[src/rtl/risc_decode_pipe.sv]
// Opcode decoder with a single output register stage and multi-cycle expansion of class 3'b111.
// Optional feature: define RISC_DECODE_NOP_DROP_EN to swallow all-zero opcodes without emitting a beat.
module risc_decode_pipe #(
  parameter int OPC_W    = 8,
  parameter int MC_STEPS = 4
) (
  input  logic             clk,
  input  logic             rst,
  input  logic             in_valid,
  output logic             in_ready,
  input  logic [OPC_W-1:0] in_opc,
  output logic             out_valid,
  input  logic             out_ready,
  output logic [7:0]       out_class,
  output logic [OPC_W-4:0] out_sub,
  output logic [3:0]       out_step,
  output logic             out_last,
  output logic             busy,
  output logic [15:0]      op_count
);

  typedef enum logic {IDLE, EXPAND} state_e;

  localparam logic [3:0] LAST_STEP = 4'(MC_STEPS - 1);
  localparam bit         MULTI     = (MC_STEPS > 1);

  state_e           state_q, state_d;
  logic             out_valid_q, out_valid_d;
  logic [7:0]       out_class_q, out_class_d;
  logic [OPC_W-4:0] out_sub_q, out_sub_d;
  logic [3:0]       out_step_q, out_step_d;
  logic             out_last_q, out_last_d;
  logic [15:0]      op_count_q, op_count_d;

  logic [2:0] opc_class;
  logic       accept;
  logic       consume;
  logic       drop_nop;
  logic       is_mc;
  logic [3:0] step_inc;

  assign opc_class = in_opc[OPC_W-1:OPC_W-3];
  assign is_mc     = (opc_class == 3'b111) && MULTI;
  assign step_inc  = out_step_q + 4'd1;

`ifdef RISC_DECODE_NOP_DROP_EN
  assign drop_nop = (in_opc == '0);
`else
  assign drop_nop = 1'b0;
`endif

  // Reset gates in_ready so opcodes offered during reset are neither consumed nor counted.
  assign in_ready = !rst && (state_q == IDLE) && (!out_valid_q || out_ready);
  assign accept   = in_valid && in_ready;
  assign consume  = out_valid_q && out_ready;

  // NOTE: every always_comb output is given its hold value first, so no path can infer a latch.
  always_comb begin
    state_d     = state_q;
    out_valid_d = out_valid_q;
    out_class_d = out_class_q;
    out_sub_d   = out_sub_q;
    out_step_d  = out_step_q;
    out_last_d  = out_last_q;
    op_count_d  = op_count_q;

    if (consume) begin
      out_valid_d = 1'b0;
      if (state_q == EXPAND) begin
        out_valid_d = 1'b1;
        out_step_d  = step_inc;
        if (step_inc == LAST_STEP) begin
          out_last_d = 1'b1;
          state_d    = IDLE;
        end
      end
    end

    // Accept only happens in IDLE, so it never collides with the EXPAND reload above.
    if (accept) begin
      op_count_d = op_count_q + 16'd1;
      if (!drop_nop) begin
        out_valid_d = 1'b1;
        out_class_d = 8'b1 << opc_class;
        out_sub_d   = in_opc[OPC_W-4:0];
        out_step_d  = 4'd0;
        out_last_d  = !is_mc;
        state_d     = is_mc ? EXPAND : IDLE;
      end
    end
  end

  // NOTE: state registers use non-blocking assignments so every flop samples pre-edge values.
  always_ff @(posedge clk) begin
    if (rst) begin
      state_q     <= IDLE;
      out_valid_q <= 1'b0;
      out_class_q <= '0;
      out_sub_q   <= '0;
      out_step_q  <= '0;
      out_last_q  <= 1'b0;
      op_count_q  <= '0;
    end else begin
      state_q     <= state_d;
      out_valid_q <= out_valid_d;
      out_class_q <= out_class_d;
      out_sub_q   <= out_sub_d;
      out_step_q  <= out_step_d;
      out_last_q  <= out_last_d;
      op_count_q  <= op_count_d;
    end
  end

  assign out_valid = out_valid_q;
  assign out_class = out_class_q;
  assign out_sub   = out_sub_q;
  assign out_step  = out_step_q;
  assign out_last  = out_last_q;
  assign busy      = (state_q == EXPAND);
  assign op_count  = op_count_q;

endmodule

[config.mk]
export PLATFORM = ihp-sg13g2
export DESIGN_NAME = risc_decode_pipe
export DESIGN_NICKNAME = d
export VERILOG_FILES = /design/src/rtl/risc_decode_pipe.sv
export SDC_FILE = /design/constraint.sdc
export NUM_CORES = 1
export LEC_CHECK = 0
export BUFFER_PORTS_ARGS = -buffer_cell sg13g2_buf_2
export CELL_PAD_IN_SITES_DETAIL_PLACEMENT = 1
export CELL_PAD_IN_SITES_GLOBAL_PLACEMENT = 2
export CORE_MARGIN = 20
export CORE_UTILIZATION = 38
export CTS_BUF_LIST = sg13g2_buf_2
export DETAILED_ROUTE_END_ITERATION = 8
export MAX_ROUTING_LAYER = Metal4
export PLACE_DENSITY_LB_ADDON = 0.1
export SYNTH_ARGS = -nofsm -noshare
export SYNTH_HDL_FRONTEND = slang
export SYNTH_SLANG_ARGS = --single-unit
[constraint.sdc]
create_clock -name clk -period 3.4 [get_ports clk]
set_clock_uncertainty 0.2 [all_clocks]
set_input_delay 0.68 -clock clk [delete_from_list [all_inputs] [get_ports clk]]
set_output_delay 0.68 -clock clk [all_outputs]
set_load 0.05 [all_outputs]
==> impl_metrics.csv, run 1 <==
group,metric,value,unit
status,status,"finished clean",
clocking,clock_tree_from_tritoncts,"built",
die,die_h,133,um
clocking,clk_path_buf_depth,2,
worst_hold_path,kind_of_path_behind_the_tightest_hold_check,"reg -> reg",
cells_and_area,fin_nets,295,
setup_path,start_kind,"primary input",
detailed_routing,avgRoutedWirePerCell,22.0,um
synthesis,synthDominantAreaCellType,"dfrbpq_1",
timing,final_slew_violations,0,
cells_and_area,sequential_cell_area,1760,um2
die,start_util,0.408,
die,die-width,133,um
detailed_routing,drt-total-wl,6.26,mm
synthesis,yosys_register_bits,36,
synthesis,synth.area.top_cells,"dfrbpq_1 54%, nand2_1 5.1%, a21oi_1 4.2%",
timing,setup_viol,0,
die,floorplan.die_area,17600,um2
pwr,totalPowerFinal,0.791,mW
timing,timing.max_slew.rel_slack,0.833,
cells_and_area,filler_cell_count,564,
detailed_routing,firstDrtPassIters,6,
timing,fin_tns_setup,0,ps
detailed_routing,detail_route.drc_violations,0,
die,n_tap_cell,0,
pwr,power.leakage,238,nW
placement,io_buffer_count,48,
die,core_region_area,8010,um2
clocking,cts_sinks,36,
clocking,clkLatencyLatePin,240,ps
placement,place_ws,1260,ps
global_route,grt_pass1_wl,9.97,mm
pwr,vdd_drop_max,1.19,mV
cells_and_area,drive_above_1_share,0.218,
clocking,post-cts-setup-buffers,0,
timing,worst_pin_slew,418,ps
synthesis,synth.distinct_cells,31,
cells_and_area,multiInputGateArea,1330,um2
synthesis,yosysSeqAreaShare,0.540,
setup_path,biggest_fanout_along_the_worst_timing_path,8,
synthesis,postSynthCellCount,189,
die,io-pin-count,49,
synthesis,mappedNetlistArea,3270,um2
synthesis,synth.yosys.warnings,1,
detailed_routing,antenna_violating_nets_post_route,0,
clocking,cts_resized,0,
pwr,power_density_over_the_cells,197,nW/um2
synthesis,avgSynthCellArea,17.3,um2
cells_and_area,flow.area_growth_from_synthesis,23.1,%
clocking,hold_buffers,0,
detailed_routing,drt_iter0_drc,56,
timing,setup_slack_of_the_critical_path_after_layout,1300,ps
setup_path,cp.required,2520,ps
timing,unrepaired_setup_endpoints_after_global_routing,"false",
cells_and_area,num_antenna_cells,0,
clocking,cts_made_buffers,9,
timing,fin_crit_sh,0.619,
placement,dpl.hpwl,5.02,mm
global_route,grt_pass1_vias,1639,
global_route,globalRouteTotalUtil,0.0719,
detailed_routing,dr_total_vias,1467,
global_route,largest_net_degree_at_the_start_of_global_routing,9,
setup_path,worstSetupPathType,"in -> out",
flow_run,reported_max_cap_violation_count,0,
die,fp-row-count,23,
timing,finalCriticalPeriod,2100,ps
clocking,number_of_h_tree_branching_levels,3,
synthesis,most_common_cell_in_the_synthesized_netlist,"dfrbpq_1",
setup_path,cp-end-kind,"output port",
detailed_routing,routed_via_density,5.15,
synthesis,synth.top_cells.by_count,"36 x dfrbpq_1, 23 x nand2_1, 15 x a21oi_1",
placement,gpl.final_weighted_congestion,0.630,
synthesis,synth_flop_cell,"dfrbpq_1",
global_route,globalRouteOverflowTotal,0,
clocking,path_clk_slew,70,ps
timing,drv_fanout,0,
clocking,clock_tree.root_cell,"buf_2",
setup_path,critical_path_arrival,1220,ps
timing,maxClockFrequency,475,MHz
timing,hold_viol_final,0,
synthesis,yosys.area.top_type_share,0.540,
global_route,antenna_violations_before_repair,0,
==> power by group <==
part / total (mW) / switching, mW / internal (mW)
Clock: 0.152 / 0.0962 / 0.0556
Combinational: 0.0564 / 0.0403 / 0.0162
Sequential: 0.583 / 0.00372 / 0.579
==> cell families after synthesis <==
| logic type | after synthesis | synth area share |
|---|---|---|
| AO/OA/AOI/OAI | 29 | 0.0867 |
| flip-flops | 36 | 0.540 |
| other | 1 | 0.00222 |
| multiplexers | 5 | 0.0278 |
| AND/OR/NAND/NOR | 89 | 0.253 |
| buffers and inverters | 20 | 0.0500 |
| XOR/XNOR | 9 | 0.0400 |
==> per-stage QoR <==
stage           util  area (um2)  hold WS (ps)  std cells
2_1_floorplan      -        3520           216        224
3_3_place_gp   0.489        3920          85.2        272
3_5_place_dp   0.489        3920          89.5        272
4_1_cts        0.502        4020           110        285
5_1_grt        0.502        4020           126        285
6_report       0.502        4020           103        285
==> flip-flops by register name, indices dropped and copies added (netlist names) <==
| name | cells |
|---|---|
| out_step | 4 |
| out_class | 8 |
| out_valid | 1 |
| op_count | 16 |
| out_sub | 5 |
| out_last | 1 |
| busy | 1 |
==> worst max-delay path, cell delays in order <==
cell and delay [ps]:
buf_2 80, nor2b_2 90, nor3_1 170, buf_2 200
==> cell usage in the layout (no fill, tap or decap), drive strengths merged, types with 2 or more instances in the layout <==
cell type  netlist  final
buf              9     66
dfrbpq          36     36
tiehi            1     36
nand2           23     23
a21oi           15     15
inv             11     15
nor2            14     14
nand3           10     10
xnor2            9      9
o21ai            9      9
nor3             8      8
nor4             7      7
nor2b            7      7
nand3b           5      5
mux2             5      5
a21o             4      4
and2             3      3
nand4            3      3
or3              3      3
and4             2      2
==> layout make-up <==
| cell class | count | area share |
|---|---|---|
| clock buffers | 9 | 0.0203 |
| clock inverters | 4 | 0.00542 |
| inverters | 11 | 0.0149 |
| multi-input cells | 132 | 0.331 |
| flip-flops and latches | 36 | 0.439 |
| tie cells | 36 | 0.0650 |
| repair buffers | 57 | 0.125 |
==> worst paths after layout <==
| check | from | end | slack, ps | depth (start not counted) |
|---|---|---|---|---|
| max | out_ready | in_ready | 1300 | 4 |
| min | out_class[2] | out_class[2] | 100 | 2 |
| max reg2reg | busy | op_count[14] | 1880 | 4 |
| min reg2reg | out_class[2] | out_class[2] | 100 | 2 |
==> routing by layer <==
metal   wire length (um)  vias to the layer above  track usage  part of all wire
Metal2              3290                      629        0.128              0.53
Metal4                97                        0     0.000804             0.015
Metal5                 0                        -            -                 0
Metal3              2880                       10       0.0835              0.46
Metal1                 -                      828            -                 -
(Power assumes the default switching activity.)
==> inputs of run 2 (changes only) <==
CORE_UTILIZATION = 36   (was 38)
clock period = 2 ns   (was 3.4 ns; I/O delays follow)
==> impl_metrics.csv, run 2 (synthesis results as in run 1) <==
group,metric,value,unit
cells_and_area,post_layout_nonfiller_instances,285,
setup_path,critical_path_arrival,1020,ps
worst_hold_path,hold-path-cell-count,2,
detailed_routing,firstDrtPassIters,3,
setup_path,worstSetupPathType,"in -> out",
global_route,globalRouteOverflowTotal,0,
detailed_routing,metal3_length,3.09,mm
status,status,"finished clean",
die,die-width,135,um
setup_path,start_kind,"primary input",
clocking,path_clk_slew,60,ps
detailed_routing,antenna_violating_nets_post_route,0,
placement,dpl_cell_area,3920,um2
pwr,sw_share,0.176,
global_route,antenna_violations_before_repair,0,
cells_and_area,flow.area_growth_from_synthesis,23.1,%
detailed_routing,avgRoutedWirePerCell,22.9,um
cells_and_area,multiInputGateArea,1330,um2
clocking,clock_tree_from_tritoncts,"built",
timing,hold_viol_final,0,
pwr,power_density_over_the_cells,334,nW/um2
clocking,clk_path_buf_depth,2,
worst_hold_path,min_to,"out_class[1]",
global_route,globalRouteTotalUtil,0.0730,
pwr,vdd_drop_max,2.49,mV
pwr,p_seq_frac,0.738,
timing,setup_viol,0,
timing,finalCriticalPeriod,1620,ps
die,die_h,135,um
cells_and_area,fin_nets,295,
cells_and_area,layout.cells.most_common_list,"57 x buf_2, 36 x dfrbpq_1, 36 x tiehi",
setup_path,cp-end-kind,"output port",
setup_path,reg2regPathDepth,4,
placement,io_buffer_count,48,
cells_and_area,drive_above_1_share,0.218,
cells_and_area,filler_cell_count,620,
cells_and_area,sequential_cell_area,1760,um2
placement,place.detailed.instances,272,
die,core_region_area,8620,um2
die,n_tap_cell,0,
clocking,number_of_h_tree_branching_levels,3,
timing,drv_fanout,0,
die,io-pin-count,49,
cells_and_area,num_antenna_cells,0,
pwr,power.leakage,275,nW
setup_path,cp.required,1400,ps
clocking,cts_made_buffers,9,
timing,unrepaired_setup_endpoints_after_global_routing,"false",
setup_path,regToRegStartpoint,"busy",
setup_path,worst_r2r_endpoint,"op_count[14]",
die,fp-row-count,24,
setup_path,biggest_fanout_along_the_worst_timing_path,8,
die,floorplan.die_area,18300,um2
detailed_routing,drt-total-wl,6.52,mm
flow_run,reported_max_cap_violation_count,0,
pwr,total_switching_power,0.237,mW
placement,gpl.final_weighted_congestion,0.610,
clocking,cts_resized,0,
detailed_routing,wl_metal4,13,um
global_route,grt_pass1_vias,1652,
cells_and_area,largest_register_ff_count,16,
timing,fin_crit_sh,0.808,
setup_path,timing.reg2reg.setup_slack,510,ps
clocking,hold_buffers,0,
cells_and_area,stdcell_area,4020,um2
detailed_routing,wl_metal2,3.43,mm
timing,timing.max_slew.rel_slack,0.857,
placement,dpl.hpwl,5.23,mm
detailed_routing,detail_route.drc_violations,0,
clocking,clock_tree.root_cell,"buf_2",
cells_and_area,layout.cells.most_common,"buf_2",
detailed_routing,dr_total_vias,1451,
timing,final_slew_violations,0,
pwr,power_frac_clock,0.191,
global_route,grt_pass1_wl,10.2,mm
worst_hold_path,kind_of_path_behind_the_tightest_hold_check,"reg -> reg",
die,start_util,0.379,
clocking,cts_sinks,36,
pwr,comb_power_share,0.072,
pwr,internal_power,1.11,mW
detailed_routing,routed_via_density,5.09,
clocking,clkLatencyLatePin,250,ps
timing,worst_pin_slew,358,ps
worst_hold_path,hold_path_startpoint,"out_class[1]",
timing,fin_tns_setup,0,ps
detailed_routing,drt_iter0_drc,39,
clocking,post-cts-setup-buffers,0,
global_route,largest_net_degree_at_the_start_of_global_routing,9,
timing,maxClockFrequency,619,MHz
==> run 2: cell counts in the layout (fill, tap and decap cells not counted) <==
No cell type changed its count.
==> run 2: area by class of cell <==
type                    instances  area share
clock inverters                 4     0.00542
clock buffers                   9      0.0203
multi-input cells             132       0.331
tie cells                      36      0.0650
flip-flops and latches         36       0.439
repair buffers                 57       0.125
inverters                      11      0.0149
==> run 2: how the worst max path moves through the flow <==
| stage | start | endpoint | slack [ps] | cells past startpoint |
|---|---|---|---|---|
| 6_report | rst | in_ready | 380 | 4 |
| 5_1_grt | out_valid | in_ready | 310 | 3 |
| 4_1_cts | rst | in_ready | 380 | 4 |
| 3_5_place_dp | in_valid | op_count[14] | 310 | 5 |
| 3_3_place_gp | in_valid | op_count[13] | 350 | 5 |
| 2_1_floorplan | rst | out_last | 340 | 4 |
==> run 2: through the flow <==
step / hold slack [ps] / worst slack [ps] / utilization / power, mW
6_report: 97.6 / 384 / 0.466 / 1.34
5_1_grt: 79.9 / 312 / 0.466 / 1.40
4_1_cts: 105 / 377 / 0.466 / 1.36
3_5_place_dp: 86.5 / 306 / 0.454 / 1.11
3_3_place_gp: 85.5 / 351 / 0.454 / 1.10
2_1_floorplan: 216 / 345 / - / 1.07
==> run 2: power groups by stage <==
stage | registers (mW) | logic, mW | clock network, mW
3_3_place_gp | 1.01 | 0.0967 | 0
3_5_place_dp | 1.01 | 0.0968 | 0
4_1_cts | 0.990 | 0.0973 | 0.276
5_1_grt | 0.989 | 0.107 | 0.303
2_1_floorplan | 1.03 | 0.0437 | 0
6_report | 0.991 | 0.0964 | 0.256
==> run 2: layer usage <==
layer	track usage	share of wire	up-vias
Metal1	-	-	823
Metal2	0.124	0.53	626
Metal3	0.0898	0.47	2
Metal4	0	0.0020	0
Metal5	-	0	-
==> run 2: worst max-delay path: stages <==
cell    delay [ps]
buf_2           90
buf_1          140
nor3_1         180
buf_2          200
==> inputs of run 3 (changes only) <==
ABC_AREA = 1   (was unset)
CORE_UTILIZATION = 31   (was 36)
clock period = 1.4 ns   (was 2 ns; I/O delays follow)
==> impl_metrics.csv, run 3 <==
group,metric,value,unit
timing,setup_viol,5,
cells_and_area,stdcell_area,4150,um2
die,core_region_area,9210,um2
clocking,number_of_h_tree_branching_levels,3,
detailed_routing,firstDrtPassIters,4,
synthesis,yosysSeqAreaShare,0.596,
setup_path,critical_path_arrival,1410,ps
synthesis,synth_compound_area_frac,0.0736,
detailed_routing,antenna_violating_nets_post_route,0,
synthesis,synth.area.top_cells,"dfrbpq_1 60%, nor2_1 6.4%, inv_1 5.9%",
cells_and_area,drive_above_1_share,0.243,
setup_path,start_kind,"flip-flop",
synthesis,yosys.area.top_type_share,0.596,
die,start_util,0.321,
pwr,total_switching_power,0.349,mW
global_route,grt_pass1_wl,10.4,mm
global_route,grt_pass1_vias,1685,
timing,final_slew_violations,0,
setup_path,critical_path.slowest_cell,"dfrbpq_2",
synthesis,avgSynthCellArea,16.3,um2
synthesis,synth.top_cells.by_count,"36 x dfrbpq_1, 32 x inv_1, 26 x nor2_1",
timing,fin_crit_sh,1.06,
setup_path,cp-end-kind,"flip-flop",
timing,hold_viol_final,0,
synthesis,yosys.area_share.xor_xnor,0.00491,
pwr,internal_power,1.60,mW
detailed_routing,drt_iter0_drc,74,
clocking,cts_sinks,36,
worst_hold_path,kind_of_path_behind_the_tightest_hold_check,"in -> reg",
detailed_routing,avgRoutedWirePerCell,19.8,um
pwr,power_density_over_the_cells,470,nW/um2
detailed_routing,routed_via_density,4.55,
flow_run,reported_max_cap_violation_count,0,
timing,maxClockFrequency,675,MHz
setup_path,slowest_delay,200,ps
pwr,power_frac_clock,0.190,
synthesis,yosys_register_bits,36,
die,die_h,138,um
setup_path,worstSetupPathType,"reg -> reg",
cells_and_area,layout.cells.most_common_list,"59 x buf_2, 39 x buf_1, 36 x tiehi",
cells_and_area,layout.cells.most_common,"buf_2",
clocking,clock_tree.root_cell,"buf_2",
timing,finalCriticalPeriod,1480,ps
worst_hold_path,hold-path-cell-count,3,
setup_path,worstPathBufferInverterCount,1,
synthesis,postSynthCellCount,181,
global_route,antenna_violations_before_repair,0,
synthesis,synth_flop_cell,"dfrbpq_1",
cells_and_area,filler_cell_count,674,
pwr,power.leakage,306,nW
timing,timing.max_slew.rel_slack,0.924,
die,n_tap_cell,0,
placement,gpl.final_weighted_congestion,0.659,
cells_and_area,finish.utilization,0.451,
clocking,clkLatencyLatePin,260,ps
synthesis,synth.yosys.warnings,1,
pwr,vdd_drop_max,3.98,mV
placement,dpl_cell_area,3880,um2
cells_and_area,flow.area_growth_from_synthesis,40.4,%
placement,io_buffer_count,48,
setup_path,reg2regPathDepth,11,
synthesis,synthDominantAreaCellType,"dfrbpq_1",
status,status,"complete, but fails checks",
synthesis,synth_comb_area_leader,"simple AND/OR/NAND/NOR gates",
die,io-pin-count,49,
die,floorplan.die_area,19000,um2
synthesis,mappedNetlistArea,2960,um2
placement,dpl.hpwl,4.99,mm
detailed_routing,dr_total_vias,1462,
die,fp-row-count,25,
setup_path,cp.required,1330,ps
cells_and_area,largest_register_ff_count,16,
clocking,clk_path_buf_depth,2,
timing,fin_tns_setup,-335,ps
timing,drv_fanout,0,
timing,worst_hold_slack,28.2,ps
synthesis,synth.distinct_cells,20,
clocking,clock_tree_from_tritoncts,"built",
detailed_routing,drt-total-wl,6.35,mm
global_route,globalRouteOverflowTotal,0,
pwr,sw_share,0.179,
die,die-width,138,um
clocking,path_clk_slew,60,ps
status,failed_checks,"setup timing",
global_route,largest_net_degree_at_the_start_of_global_routing,9,
placement,place_ws,-244,ps
setup_path,crit_chain,"nor2_2 -> nand2_2 -> nor2b_2 -> nand3_1 -> nor3_2 -> nand4_1 -> buf_2 -> nor2_1 -> and2_1 -> nor2_1 -> nor3_2",
synthesis,most_common_cell_in_the_synthesized_netlist,"dfrbpq_1",
cells_and_area,num_antenna_cells,0,
timing,worst_pin_slew,191,ps
cells_and_area,fin_nets,331,
setup_path,critical-path-top-delay-family,"simple AND/OR/NAND/NOR gates",
setup_path,biggest_fanout_along_the_worst_timing_path,3,
detailed_routing,detail_route.drc_violations,0,
global_route,globalRouteTotalUtil,0.0693,
pwr,p_seq_frac,0.727,
timing,setup_slack_of_the_critical_path_after_layout,-81.0,ps
synthesis,synthSimpleGateAreaFrac,0.240,
setup_path,timing.critical_path.depth,11,
clocking,cts_made_buffers,9,
timing,unrepaired_setup_endpoints_after_global_routing,"true",
synthesis,muxShareOfSynthArea,0,
pwr,comb_power_share,0.083,
-- run 3: per-stage QoR --
stage,cells,power (mW)
floorplan,216,1.54
global placement,297,1.59
detailed placement,297,1.59
CTS,323,1.97
global route,321,2.03
finish,321,1.95
-- run 3: path summary, 6_finish.rpt --
kind                       end  startpoint  slack, ps
hold reg to reg     out_sub[1]  out_sub[1]         90
setup / recovery  op_count[13]        busy        -80
setup reg to reg  op_count[13]        busy        -80
hold / removal    out_class[5]   in_opc[5]         30
-- run 3: what timing repair did --
item                                    in CTS  in global routing
endpoints found under the setup margin       5                 13
resized for setup                            3                  7
hold buffers                                 4                  1
setup buffers                                9                  1
pin swaps                                    2                  1
hold endpoints to repair                     4                  1
-- run 3: logic make-up (layout without fill, tap and decap cells) --
family,Yosys count,after routing
and+or+nand+nor,82,82
buffers and inverters,37,142
DFF,36,36
AOI/OAI and AO/OA,24,24
other,1,36
xor gates and xnor gates,1,1
-- run 3: power by group through the flow --
stage | Clock (mW) | Sequential (mW) | Combinational [mW]
floorplan | 0 | 1.48 | 0.0589
global placement | 0 | 1.44 | 0.149
detailed placement | 0 | 1.44 | 0.150
CTS | 0.396 | 1.42 | 0.158
global route | 0.443 | 1.41 | 0.178
finish | 0.372 | 1.42 | 0.162
-- run 3: area by class of cell --
class	instances	area, um2	area share
timing repair buffer	97	871	0.210
clock inverter	4	21.8	0.00524
multi-input combinational	107	969	0.233
clock buffer	9	81.6	0.0197
inverter	32	181	0.0437
tie	36	261	0.0629
sequential	36	1770	0.425
-- run 3: tightest hold or removal path, delay by kind of cell --
kind	cells	cell delay (ps)
compound gates	1	40
buf+inv	1	80
simple gates	1	50
-- run 3: per-layer routing --
metal	track usage	routed length (um)	vias to the layer above
Metal4	0	2	0
Metal5	-	0	-
Metal2	0.125	3550	607
Metal1	-	-	853
Metal3	0.0796	2790	2
